[src/rtl/testboard_sequencer.sv]
// -----------------------------------------------------------------------------
// testboard_sequencer
//
// Sweeps a stimulus vector over a bank of gates under test. Each vector is
// applied, allowed to settle, then every gate output is compared with its
// golden value. Mismatches are recorded per channel (sticky) and counted per
// vector (saturating).
//
// Ports
//   clk_i       single clock
//   rst_ni      asynchronous active-low reset
//   start_i     asynchronous start switch; a rising edge starts a sweep
//   loop_i      at the last vector: 1 = restart the sweep, 0 = finish
//   result_i    asynchronous gate outputs under test (NUM_CH bits)
//   golden_i    expected outputs for the current stim_o (NUM_CH bits)
//   stim_o      registered stimulus vector (IN_W bits)
//   err_o       sticky per-channel mismatch flags
//   fail_cnt_o  saturating count of vectors with at least one mismatch
//   busy_o      sweep in progress
//   done_o      sweep finished, results held
//   pass_o      finished with no channel in error
//   led_o       live gate outputs while idle/busy, error flags when done
// -----------------------------------------------------------------------------
module testboard_sequencer #(
   parameter int                NUM_CH     = 16,
   parameter int                IN_W       = 3,
   parameter int                SETTLE_CYC = 4,
   parameter logic [NUM_CH-1:0] CH_MASK    = '1
) (
   input  logic              clk_i,
   input  logic              rst_ni,
   input  logic              start_i,
   input  logic              loop_i,
   input  logic [NUM_CH-1:0] result_i,
   input  logic [NUM_CH-1:0] golden_i,
   output logic [IN_W-1:0]   stim_o,
   output logic [NUM_CH-1:0] err_o,
   output logic [7:0]        fail_cnt_o,
   output logic              busy_o,
   output logic              done_o,
   output logic              pass_o,
   output logic [NUM_CH-1:0] led_o
);

   typedef enum logic [2:0] {
      ST_IDLE,
      ST_APPLY,
      ST_SETTLE,
      ST_CHECK,
      ST_DONE
   } state_t;

   localparam logic [IN_W-1:0] VEC_MAX   = '1;
   localparam logic [7:0]      SETTLE_LD = 8'(SETTLE_CYC);

   state_t              r_state;
   state_t              w_state_nxt;

   logic                r_start_s1;
   logic                r_start_s2;
   logic                r_start_q;
   logic [1:0]          r_prime;
   logic [NUM_CH-1:0]   r_res_s1;
   logic [NUM_CH-1:0]   r_res_s2;

   logic [IN_W-1:0]     r_vec;
   logic [7:0]          r_settle;
   logic [IN_W-1:0]     r_stim;
   logic [NUM_CH-1:0]   r_err;
   logic [7:0]          r_fail;

   logic                w_start_evt;
   logic                w_last;
   logic [NUM_CH-1:0]   w_mismatch;

   // -------------------------------------------------------------------------
   // Input synchronisers and start edge detection
   // -------------------------------------------------------------------------
   // r_prime fills with ones over the first two clocks after reset, i.e. once
   // the synchroniser holds a genuinely sampled value. Until then the edge
   // reference r_start_q is held at 1, so a start switch that is already high
   // at reset release is not seen as a fresh edge.
   always_ff @(posedge clk_i or negedge rst_ni) begin
      if (!rst_ni) begin
         r_start_s1 <= 1'b0;
         r_start_s2 <= 1'b0;
         r_start_q  <= 1'b1;
         r_prime    <= 2'b00;
         r_res_s1   <= '0;
         r_res_s2   <= '0;
      end else begin
         // NOTE: sequential state always uses non-blocking assignments so every
         // flop samples the pre-edge value, independent of statement order.
         r_start_s1 <= start_i;
         r_start_s2 <= r_start_s1;
         r_prime    <= {r_prime[0], 1'b1};
         r_start_q  <= r_prime[1] ? r_start_s2 : 1'b1;
         r_res_s1   <= result_i;
         r_res_s2   <= r_res_s1;
      end
   end

   assign w_start_evt = r_prime[1] & r_start_s2 & ~r_start_q;
   assign w_last      = (r_vec == VEC_MAX);
   assign w_mismatch  = (r_res_s2 ^ golden_i) & CH_MASK;

   // -------------------------------------------------------------------------
   // FSM
   // -------------------------------------------------------------------------
   always_ff @(posedge clk_i or negedge rst_ni) begin
      if (!rst_ni) r_state <= ST_IDLE;
      else         r_state <= w_state_nxt;
   end

   always_comb begin
      // NOTE: default first, so no path through the case leaves the signal
      // unassigned and infers a latch.
      w_state_nxt = r_state;
      unique case (r_state)
         ST_IDLE,
         ST_DONE:   if (w_start_evt) w_state_nxt = ST_APPLY;
         ST_APPLY:  w_state_nxt = ST_SETTLE;
         // Counter is loaded with SETTLE_CYC in APPLY, so leaving when it
         // reads 1 gives exactly SETTLE_CYC cycles here.
         ST_SETTLE: if (r_settle == 8'd1) w_state_nxt = ST_CHECK;
         ST_CHECK:  w_state_nxt = (!w_last || loop_i) ? ST_APPLY : ST_DONE;
         default:   w_state_nxt = ST_IDLE;
      endcase
   end

   // -------------------------------------------------------------------------
   // Datapath: vector/settle counters, stimulus, error flags, fail count
   // -------------------------------------------------------------------------
   always_ff @(posedge clk_i or negedge rst_ni) begin
      if (!rst_ni) begin
         r_vec    <= '0;
         r_settle <= '0;
         r_stim   <= '0;
         r_err    <= '0;
         r_fail   <= '0;
      end else begin
         unique case (r_state)
            ST_IDLE,
            ST_DONE: begin
               if (w_start_evt) begin
                  r_vec  <= '0;
                  r_err  <= '0;
                  r_fail <= '0;
               end
            end
            ST_APPLY: begin
               r_stim   <= r_vec;
               r_settle <= SETTLE_LD;
            end
            ST_SETTLE: r_settle <= r_settle - 8'd1;
            ST_CHECK: begin
               r_err <= r_err | w_mismatch;
               if ((|w_mismatch) && (r_fail != 8'hFF)) r_fail <= r_fail + 8'd1;
               r_vec <= w_last ? '0 : r_vec + 1'b1;
            end
            default: ;
         endcase
      end
   end

   // -------------------------------------------------------------------------
   // Outputs
   // -------------------------------------------------------------------------
   assign stim_o     = r_stim;
   assign err_o      = r_err;
   assign fail_cnt_o = r_fail;
   assign busy_o     = (r_state == ST_APPLY) || (r_state == ST_SETTLE) ||
                       (r_state == ST_CHECK);
   assign done_o     = (r_state == ST_DONE);
   assign pass_o     = done_o && (r_err == '0);
   assign led_o      = done_o ? r_err : r_res_s2;

endmodule

[config.mk]
export PLATFORM = ihp-sg13g2
export DESIGN_NAME = testboard_sequencer
export DESIGN_NICKNAME = d
export VERILOG_FILES = /design/src/rtl/testboard_sequencer.sv
export SDC_FILE = /design/constraint.sdc
export NUM_CORES = 1
export LEC_CHECK = 0
export BUFFER_PORTS_ARGS = -buffer_cell sg13g2_buf_1
export CAP_MARGIN = 20
export CORE_ASPECT_RATIO = 0.5
export CORE_MARGIN = 20
export CORE_UTILIZATION = 55
export CTS_CLUSTER_SIZE = 8
export DETAILED_ROUTE_END_ITERATION = 7
export PLACE_DENSITY = 0.83
export REMOVE_ABC_BUFFERS = 1
export SYNTH_ARGS = -nofsm -noshare
export SYNTH_HDL_FRONTEND = slang
export SYNTH_SLANG_ARGS = --single-unit
[constraint.sdc]
create_clock -name clk_i -period 2.08 [get_ports clk_i]
set_input_delay 0.104 -clock clk_i [delete_from_list [all_inputs] [get_ports clk_i]]
set_output_delay 0.104 -clock clk_i [all_outputs]
set_load 0.05 [all_outputs]
==> summary.md, run 1 <==
| Metric | Value |
|---|---|
| Failing checks | `max-fanout violations` |
| Nets@finish | `444` |
| Diode count | `0` |
| Clk buf depth | `2` |
| Most area-consuming cells after synthesis | `dfrbpq_1 (63%), mux2_1 (7.2%), xor2_1 (4.3%)` |
| Num Clock Sinks | `78` |
| CP Class | `reg -> out` |
| RR Startpoint | `r_state[1]` |
| Mean Syn Cell Area | `21.6 sq um` |
| Core area | `10000 sq um` |
| Chip height | `114 microns` |
| Clock Latency Late Sink | `0.29 ns` |
| Status | `finished with violations` |
| Post-cts resize count | `0` |
| Crit path launch | `r_state[1]` |
| Reg2Reg Setup Slack | `0.60 ns` |
| Clk root buf | `buf_8` |
| Xor/xnor share of the synthesized area | `4.58%` |
| Wire length on Metal3 | `4560 microns` |
| Warnings from Yosys | `1` |
| Initial antenna violation count | `0` |
| Max Cap Viol | `0` |
| Final instance area | `7690 sq um` |
| Worst Tran Pin Value | `0.351 ns` |
| Filler cells | `358` |
| Routed Antenna Nets | `0` |
| RSZ-0062 raised after global routing | `false` |
| DR iter-0 viols | `143` |
| Share of power burned in registers | `50.1%` |
| Seq/Total Area, Yosys | `63.5%` |
| Multi-input combinational cell area | `1990 sq um` |
| CP arrival | `1.57 ns` |
| DR vias | `2480` |
| Vias per inst | `6.08` |
| Synth cell types | `34` |
| Worst endpoint required time | `1.98 ns` |
| Post-synth top area share | `63.5%` |
| Slew headroom | `86.0%` |
| Mux cell area share after synthesis | `7.57%` |
| Setup-violating endpoint count in the final report | `0` |
| Die Area | `21400 sq um` |
| CTS tree | `done` |
| Internal | `3.95 mW` |
| Maximum vdd drop | `6950 uV` |
| Final period utilization | `80.3%` |
| Share of layout cells above drive strength 1 | `9.07%` |
| Max-fanout violation count | `1` |
| Pin count of the biggest net entering global routing | `17` |
| Worst-case clock skew | `0.00432 ns` |
| Max Transition Viols Final | `0` |
| Net switching power | `1.44 mW` |
| Routed len/inst | `29.6 microns` |
| Worst setup SP type | `flop` |
| R2r endpoint | `fail_cnt_o[2]` |
| N_taps | `0` |
| Die width | `188 microns` |
| Commonest non-fill, non-tap cell in the layout | `buf_1` |
| Hold-fix buffers, CTS | `17` |
| Postcts setup bufs | `0` |
| Peak Freq | `599 MHz` |
| CP Max Fanout | `8` |
| Total gr overflow | `0` |
| Power density over the cells | `701 nW/um^2` |
| Final wirelength | `12100 microns` |
| Drt pass-1 iters | `4` |
| Metal2 WL | `6820 microns` |
| Clk pin slew, worst setup/hold paths | `0.03 ns` |
| Syn Std Cell Area | `6020 sq um` |
| GPL Wtd Cong | `0.547` |
| Remaining DRCs | `0` |
| Hpwl dp | `8930 microns` |
| Port Buffers | `81` |
| CP Capture Point | `led_o[8]` |
| Dpl cell area | `6660 sq um` |
| Total number of H-tree levels | `4` |
| Largest family of logic cells by synthesized area | `simple AND/OR/NAND/NOR gates` |
| Synthesized instance count | `278` |
| Final Critical Period | `1.67 ns` |
| Logic gate share of total power | `19.9%` |
| Leading area contributor after synthesis | `dfrbpq_1` |
| Total GRT Usage | `7.79%` |
| Worst min-delay path class | `in -> reg` |
| Metal4 Wirelength | `688 microns` |
| Inserted Clock Buffers | `17` |
| Compound-cell area share of the yosys netlist | `5.31%` |
| First-pass GRT wire length | `18300 microns` |
| Sum Neg Setup Slack | `0 ns` |
| Boundary Pins | `82` |
| Worst Reg-to-Reg Cells | `6` |
| Final hold vios | `0` |
| Leak | `218 nW` |
| Initial Util | `60.0%` |
| Vias in the first global route | `2566` |
| Clock power frac | `30.0%` |
| Sw frac | `26.7%` |
| Synthesis-to-finish area growth | `27.8%` |
| Count of state elements after synthesis | `78` |
| Element type at the critical path end | `output pin` |
| Simple-gate share of the synthesized area | `15.6%` |
| Most frequent cells in the layout | `buf_1 (103), dfrbpq_1 (78), nor2_1 (33)` |
| Rows | `18` |
| Register area | `3820 sq um` |
==> logic make-up after synthesis <==
| logic type | Yosys count |
|---|---|
| mux | 25 |
| buf+inv | 25 |
| other cells | 1 |
| flops | 78 |
| simple gates | 95 |
| xor+xnor | 19 |
| compound gates | 35 |
==> per-stage QoR <==
| stage | utilization (%) | cells | hold slack [ns] | total power, mW | worst slack [ns] |
|---|---|---|---|---|---|
| after floorplan | - | 269 | 0.136 | 3.41 | 0.651 |
| after global placement | 66.4 | 372 | 0.184 | 3.69 | 0.742 |
| after detailed placement | 66.4 | 372 | 0.184 | 3.75 | 0.648 |
| after CTS | 76.7 | 408 | 0.0479 | 5.42 | 0.427 |
| after global routing | 76.7 | 408 | 0.0646 | 5.58 | 0.314 |
| final | 76.7 | 408 | 0.0671 | 5.39 | 0.410 |
==> critical path, cell delays in order (launching register included) <==
cell and delay (ns):
dfrbpq_1 0.25, nor2_1 0.16, nand2_2 0.18, buf_1 0.25, mux2_1 0.20, buf_1 0.22
==> how the worst min path moves through the flow <==
stage	startpoint	endpoint	slack, ns	cells past startpoint
finish	loop_i	r_state[2]	0.07	4
CTS	loop_i	r_state[2]	0.05	4
floorplan	result_i[0]	r_res_s1[0]	0.14	0
detailed placement	r_res_s1[4]	r_res_s2[4]	0.18	0
global route	loop_i	r_state[2]	0.06	4
global placement	r_start_s1	r_start_s2	0.18	0
==> power by group through the flow <==
stage / registers [mW] / logic, mW / clock network (mW)
after floorplan: 3.00 / 0.406 / 0
after global placement: 2.70 / 0.995 / 0
after detailed placement: 2.71 / 1.04 / 0
after CTS: 2.70 / 1.08 / 1.64
after global routing: 2.73 / 1.16 / 1.69
final: 2.70 / 1.07 / 1.62
==> cells in the mapped netlist <==
cell	number
xnor2_1	1
inv_1	16
buf_2	4
dfrbpq_1	78
nand2b_2	1
nand2_1	12
nor2_1	33
and4_1	1
nand4_1	2
tiehi	1
nor2b_1	3
or2_2	2
nand2_2	1
or2_1	2
a22oi_1	1
or3_1	1
nor3_2	5
mux2_1	24
buf_8	1
and3_1	1
buf_4	3
a21oi_1	22
nor3_1	1
nor2b_2	3
nor4_2	5
or3_2	2
nor4_1	7
xor2_1	18
and2_1	3
o21ai_1	12
buf_1	1
mux2_2	1
nand3_1	8
nand2b_1	2
==> routing by layer <==
metal / share of wire, % / up-vias / track usage, %
Metal1: - / 1259 / -
Metal4: 5.7 / 0 / 0.617
Metal2: 56 / 1124 / 21.7
Metal5: 0 / - / 0
Metal3: 38 / 97 / 10.6
==> final cells by class <==
| cell class | count | share of cell area, % |
|---|---|---|
| flip-flops and latches | 78 | 49.7 |
| multi-input cells | 174 | 25.9 |
| repair buffers | 120 | 13.3 |
| clock buffers | 17 | 9.74 |
| inverters | 16 | 1.13 |
| clock inverters | 2 | 0.142 |
| tie cells | 1 | 0.0943 |
==> flip-flops by register name (all words and copies together), names as in the netlist <==
name / cells
r_start_q: 1
stim_o: 3
fail_cnt_o: 8
r_prime: 2
r_start_s1: 1
r_start_s2: 1
err_o: 16
r_state: 3
r_vec: 3
r_res_s2: 16
r_settle: 8
r_res_s1: 16
Note: power is estimated with default switching activity, not from simulation.
==> run 2: changes to the inputs <==
--- a/config.mk
+++ b/config.mk
@@ -5,14 +5,15 @@
 export SDC_FILE = /design/constraint.sdc
 export NUM_CORES = 1
 export LEC_CHECK = 0
+export ABC_AREA = 1
 export BUFFER_PORTS_ARGS = -buffer_cell sg13g2_buf_1
 export CAP_MARGIN = 20
 export CORE_ASPECT_RATIO = 0.5
 export CORE_MARGIN = 20
-export CORE_UTILIZATION = 55
+export CORE_UTILIZATION = 48
 export CTS_CLUSTER_SIZE = 8
 export DETAILED_ROUTE_END_ITERATION = 7
-export PLACE_DENSITY = 0.83
+export PLACE_DENSITY = 0.77
 export REMOVE_ABC_BUFFERS = 1
 export SYNTH_ARGS = -nofsm -noshare
 export SYNTH_HDL_FRONTEND = slang
==> constraint.sdc (replaced) <==
create_clock -name clk_i -period 1.5 [get_ports clk_i]
set_input_delay 0.075 -clock clk_i [delete_from_list [all_inputs] [get_ports clk_i]]
set_output_delay 0.075 -clock clk_i [all_outputs]
set_load 0.05 [all_outputs]
==> summary.md, run 2 <==
| Metric | Value |
|---|---|
| Status | `finished with violations` |
| Failing checks | `max-fanout violations` |
| Share of layout cells above drive strength 1 | `7.76%` |
| Seq/Total Area, Yosys | `64.4%` |
| Final instance area | `7810 sq um` |
| DR vias | `2607` |
| Worst-case clock skew | `0.0107 ns` |
| Register area | `3820 sq um` |
| Vias per inst | `5.62` |
| Element type at the critical path end | `output pin` |
| Final Critical Period | `1.44 ns` |
| Most frequent cell after synthesis | `dfrbpq_1` |
| Setup WS post-layout | `0.0552 ns` |
| Warnings from Yosys | `1` |
| Synthesized instance count | `325` |
| Wire length on Metal3 | `4410 microns` |
| Routed len/inst | `24.2 microns` |
| Most frequent cells in the layout | `buf_1 (100), dfrbpq_1 (78), nand2_1 (43)` |
| Mean Syn Cell Area | `18.3 sq um` |
| Vias in the first global route | `2649` |
| Min Hold Slack | `0.0210 ns` |
| Hpwl dp | `8660 microns` |
| Peak Freq | `692 MHz` |
| Die width | `197 microns` |
| Syn Std Cell Area | `5930 sq um` |
| Slew headroom | `88.5%` |
| Inserted Clock Buffers | `17` |
| Total number of H-tree levels | `4` |
| Clock Latency Late Sink | `0.30 ns` |
| Top Metal Used | `Metal4` |
| Metal2 WL | `6580 microns` |
| N_taps | `0` |
| Initial Util | `50.0%` |
| Clk buf depth | `2` |
| Metal4 Wirelength | `242 microns` |
| Boundary Pins | `82` |
| Leading area contributor after synthesis | `dfrbpq_1` |
| CP arrival | `1.37 ns` |
| CP Class | `reg -> out` |
| DR iter-0 viols | `138` |
| Remaining DRCs | `0` |
| Synth cell types | `24` |
| Most area-consuming cells after synthesis | `dfrbpq_1 (64%), a21oi_1 (5.7%), nand2_1 (5.3%)` |
| Count of state elements after synthesis | `78` |
| Final hold vios | `0` |
| Total power | `7.28 mW` |
| Maximum vdd drop | `14700 uV` |
| Worst setup SP type | `flop` |
| Core area | `11900 sq um` |
| Non-Filler Instances | `464` |
| Multi-input combinational cell area | `1850 sq um` |
| Worst endpoint required time | `1.42 ns` |
| Filler cells | `558` |
| CTS tree | `done` |
| Worst min-delay path class | `in -> reg` |
| Commonest non-fill, non-tap cell in the layout | `buf_1` |
| Rows | `20` |
| First-pass GRT wire length | `17700 microns` |
| Drt pass-1 iters | `4` |
| Leak | `313 nW` |
| Setup-violating endpoint count in the final report | `0` |
| Dpl cell area | `6740 sq um` |
| Final period utilization | `96.3%` |
| Diode count | `0` |
| Routed Antenna Nets | `0` |
| Die Area | `23400 sq um` |
| Power density over the cells | `932 nW/um^2` |
| Initial antenna violation count | `0` |
| Nets@finish | `500` |
| Num Clock Sinks | `78` |
| Clk root buf | `buf_8` |
| Synth cell count leaders | `dfrbpq_1 (78), nand2_1 (43), nor2_1 (43), a21oi_1 (37), inv_1 (36)` |
| Final wirelength | `11200 microns` |
| Clk pin slew, worst setup/hold paths | `0.03 ns` |
| Post-synth top area share | `64.4%` |
| Max Transition Viols Final | `0` |
| Port Buffers | `81` |
| CP Max Fanout | `8` |
| Placement Setup Slack | `0.251 ns` |
| Max-fanout violation count | `1` |
| Max Cap Viol | `0` |
| Dpl cells | `428` |
| Worst Tran Pin Value | `0.288 ns` |
| Synthesis-to-finish area growth | `31.6%` |
| GPL Wtd Cong | `0.501` |
| Ys flop type | `dfrbpq_1` |
| Total gr overflow | `0` |
| Pin count of the biggest net entering global routing | `17` |
| Total GRT Usage | `6.77%` |
| Chip height | `119 microns` |
| RSZ-0062 raised after global routing | `true` |
[run 2: cell types whose count changed after synthesis, sizes merged, moves of 7 or more]
cell	delta
nand2	+31
mux2	-22
nor2	+12
a21oi	+15
nor3	+7
inv	+20
nand3	+9
[run 2: through the flow]
stage / setup TNS [ns] / utilization, %
final: 0 / 65.8
after global routing: -0.00106 / 65.8
after CTS: 0 / 65.5
after detailed placement: 0 / 56.8
after global placement: 0 / 56.8
after floorplan: -7.23 / -
[run 2: area by class of cell]
cell class,instances,share of cell area [%]
clock inverter,2,0.139
clock buffer,17,9.60
sequential,78,49.0
timing repair buffer,128,14.9
inverter,36,2.51
multi-input combinational,202,23.8
tie,1,0.0930
[run 2: cell families after synthesis]
kind of cell | synth area share, %
AND/OR/NAND/NOR | 18.6
flip-flops | 64.4
AO/OA/AOI/OAI | 7.56
buffers and inverters | 4.44
XOR/XNOR | 3.92
multiplexers | 0.918
other | 0.122
[run 2: timing repair]
action	CTS	global route
hold buffers	17	0
setup buffers	0	0
setup endpoints to repair	4	13
endpoints found under the hold margin	17	0
resized for setup	2	8
[run 2: path summary, 6_finish.rpt]
| kind | startpoint | to | slack (ns) | cells after the start |
|---|---|---|---|---|
| max in group asynchronous | rst_ni | fail_cnt_o[6] | 0.94 | 3 |
| min in group asynchronous | rst_ni | r_res_s2[7] | 0.21 | 2 |
| worst min register to register | r_res_s1[10] | r_res_s2[10] | 0.18 | 0 |
| worst min-delay path | loop_i | r_state[2] | 0.02 | 3 |
| worst max register to register | fail_cnt_o[1] | fail_cnt_o[7] | 0.20 | 7 |
| worst max-delay path | r_state[1] | led_o[6] | 0.06 | 7 |
[run 2: worst max-delay path, stage by stage, from the launching register on]
cell	delay [ns]
dfrbpq_1	0.21
nor2_2	0.09
inv_1	0.12
nor2_2	0.09
buf_1	0.19
nor2_1	0.07
a21oi_1	0.08
buf_1	0.22
[run 2: power by group]
part / total, mW / switching, mW / internal [mW]
clock: 2.24 / 0.645 / 1.60
sequential: 3.59 / 0.215 / 3.38
combinational: 1.44 / 1.04 / 0.404
total: 7.28 / 1.90 / 5.38
[run 2: layer usage]
layer | GRT usage (%) | vias to the layer above
Metal4 | 0 | 0
Metal5 | 0 | -
Metal2 | 18.5 | 1156
Metal3 | 9.76 | 55
Metal1 | - | 1396
==> run 3: changes to the inputs <==
--- a/config.mk
+++ b/config.mk
@@ -5,7 +5,7 @@
 export SDC_FILE = /design/constraint.sdc
 export NUM_CORES = 1
 export LEC_CHECK = 0
-export ABC_AREA = 1
+export ABC_AREA = 0
 export BUFFER_PORTS_ARGS = -buffer_cell sg13g2_buf_1
 export CAP_MARGIN = 20
 export CORE_ASPECT_RATIO = 0.5
==> summary.md, run 3 (synthesis results as in run 1) <==
| Metric | Value |
|---|---|
| Most frequent cells in the layout | `buf_1 (94), dfrbpq_1 (77), nor2_1 (32)` |
| Worst setup SP type | `flop` |
| Initial antenna violation count | `0` |
| Setup-violating endpoint count in the final report | `0` |
| Share of power burned in registers | `50.2%` |
| Diode count | `0` |
| Postcts setup bufs | `0` |
| Logic gate share of total power | `19.8%` |
| Maximum vdd drop | `32000 uV` |
| Crit path launch | `r_state[1]` |
| Leak | `325 nW` |
| RSZ-0062 raised after global routing | `false` |
| Sw frac | `26.7%` |
| Vias in the first global route | `2586` |
| Slew headroom | `89.5%` |
| Worst Tran Pin Value | `0.263 ns` |
| CP Max Fanout | `8` |
| Clk pin slew, worst setup/hold paths | `0.03 ns` |
| Core Util, Final | `65.9%` |
| CP Class | `reg -> out` |
| First-pass GRT wire length | `18400 microns` |
| Top Metal Used | `Metal4` |
| Max Cap Viol | `0` |
| Remaining DRCs | `0` |
| DR iter-0 viols | `204` |
| Final Critical Period | `1.38 ns` |
| Clk root buf | `buf_8` |
| Die Area | `23600 sq um` |
| Synthesis-to-finish area growth | `30.8%` |
| Clock Latency Late Sink | `0.29 ns` |
| Worst-case clock skew | `0.00365 ns` |
| DR vias | `2450` |
| Routed len/inst | `29.0 microns` |
| Nets@finish | `446` |
| Hpwl dp | `8780 microns` |
| Clk buf depth | `2` |
| Internal | `5.50 mW` |
| Element type at the critical path end | `output pin` |
| Drt pass-1 iters | `4` |
| Total number of H-tree levels | `4` |
| Num Clock Sinks | `78` |
| Sum Neg Setup Slack | `0 ns` |
| Pin count of the biggest net entering global routing | `17` |
| CP arrival | `1.31 ns` |
| Power density over the cells | `953 nW/um^2` |
| Metal4 Wirelength | `378 microns` |
| Inserted Clock Buffers | `17` |
| Final period utilization | `92.2%` |
| Failing checks | `max-fanout violations` |
| CTS tree | `done` |
| Boundary Pins | `82` |
| Net switching power | `2.00 mW` |
| Total gr overflow | `0` |
| Max-fanout violation count | `1` |
| Wire length on Metal3 | `4400 microns` |
| Max Transition Viols Final | `0` |
| Status | `finished with violations` |
| Total GRT Usage | `6.95%` |
| Metal2 WL | `7140 microns` |
| Final wirelength | `11900 microns` |
| Vias per inst | `5.98` |
| Share of layout cells above drive strength 1 | `12.2%` |
| Initial Util | `50.4%` |
| Port Buffers | `81` |
| Final hold vios | `0` |
| Chip height | `119 microns` |
| Worst min-delay path class | `in -> reg` |
| Worst endpoint required time | `1.42 ns` |
| Core area | `11900 sq um` |
| GPL Wtd Cong | `0.486` |
| Rows | `20` |
| RR Startpoint | `r_res_s2[11]` |
| N_taps | `0` |
| Peak Freq | `723 MHz` |
| Commonest non-fill, non-tap cell in the layout | `buf_1` |
| Die width | `198 microns` |
| Clock power frac | `30.0%` |
| HP Start | `loop_i` |
| Total power | `7.50 mW` |
| Routed Antenna Nets | `0` |
==> run 3: metrics by stage <==
step	worst slack [ns]	cells	cell area, sq um	hold slack (ns)
floorplan	0.0711	269	5910	0.107
global placement	0.241	374	6820	0.159
detailed placement	0.188	374	6820	0.159
CTS	0.0377	410	7870	0.0474
global route	0.00287	410	7870	0.0548
finish	0.117	410	7870	0.0541
==> run 3: timing repair <==
item / 4_1_cts / 5_1_grt
endpoints found under the hold margin: 17 / 0
hold buffers: 17 / 0
gates resized for setup: 2 / 1
setup endpoints to repair: 7 / 7
==> run 3: path summary, 6_finish.rpt <==
path	endpoint	slack, ns	depth (start not counted)
worst max-delay path	led_o[15]	0.12	6
worst min-delay path	r_state[2]	0.05	4
worst max register to register	fail_cnt_o[2]	0.13	7
worst min register to register	r_res_s2[3]	0.19	0
max in group asynchronous	err_o[13]	0.94	3
min in group asynchronous	r_res_s1[1]	0.21	2
==> run 3: layout make-up <==
| class | instances | area [sq um] |
|---|---|---|
| inverter | 16 | 87.1 |
| clock buffer | 17 | 749 |
| multi-input combinational | 174 | 2000 |
| sequential | 78 | 3820 |
| clock inverter | 2 | 10.9 |
| timing repair buffer | 122 | 1200 |
| fill | 525 | 4070 |
| tie | 1 | 7.26 |
==> run 3: layer usage <==
metal | track usage (%) | vias to the layer above
Metal1 | - | 1270
Metal2 | 20.0 | 1127
Metal3 | 9.24 | 53
Metal4 | 0 | 0
Metal5 | 0 | -
==> run 3: critical path, stage by stage, from the launching register on <==
cell and delay, ns:
dfrbpq_2 0.24, nor2_2 0.10, nand2_2 0.11, buf_4 0.14
buf_2 0.15, mux2_1 0.18, buf_8 0.10
==> run 3: power by group through the flow <==
| stage | Clock, mW | Sequential (mW) | Combinational, mW |
|---|---|---|---|
| floorplan | 0 | 4.16 | 0.564 |
| global placement | 0 | 3.75 | 1.41 |
| detailed placement | 0 | 3.77 | 1.44 |
| CTS | 2.26 | 3.76 | 1.49 |
| global route | 2.35 | 3.81 | 1.61 |
| finish | 2.25 | 3.77 | 1.48 |
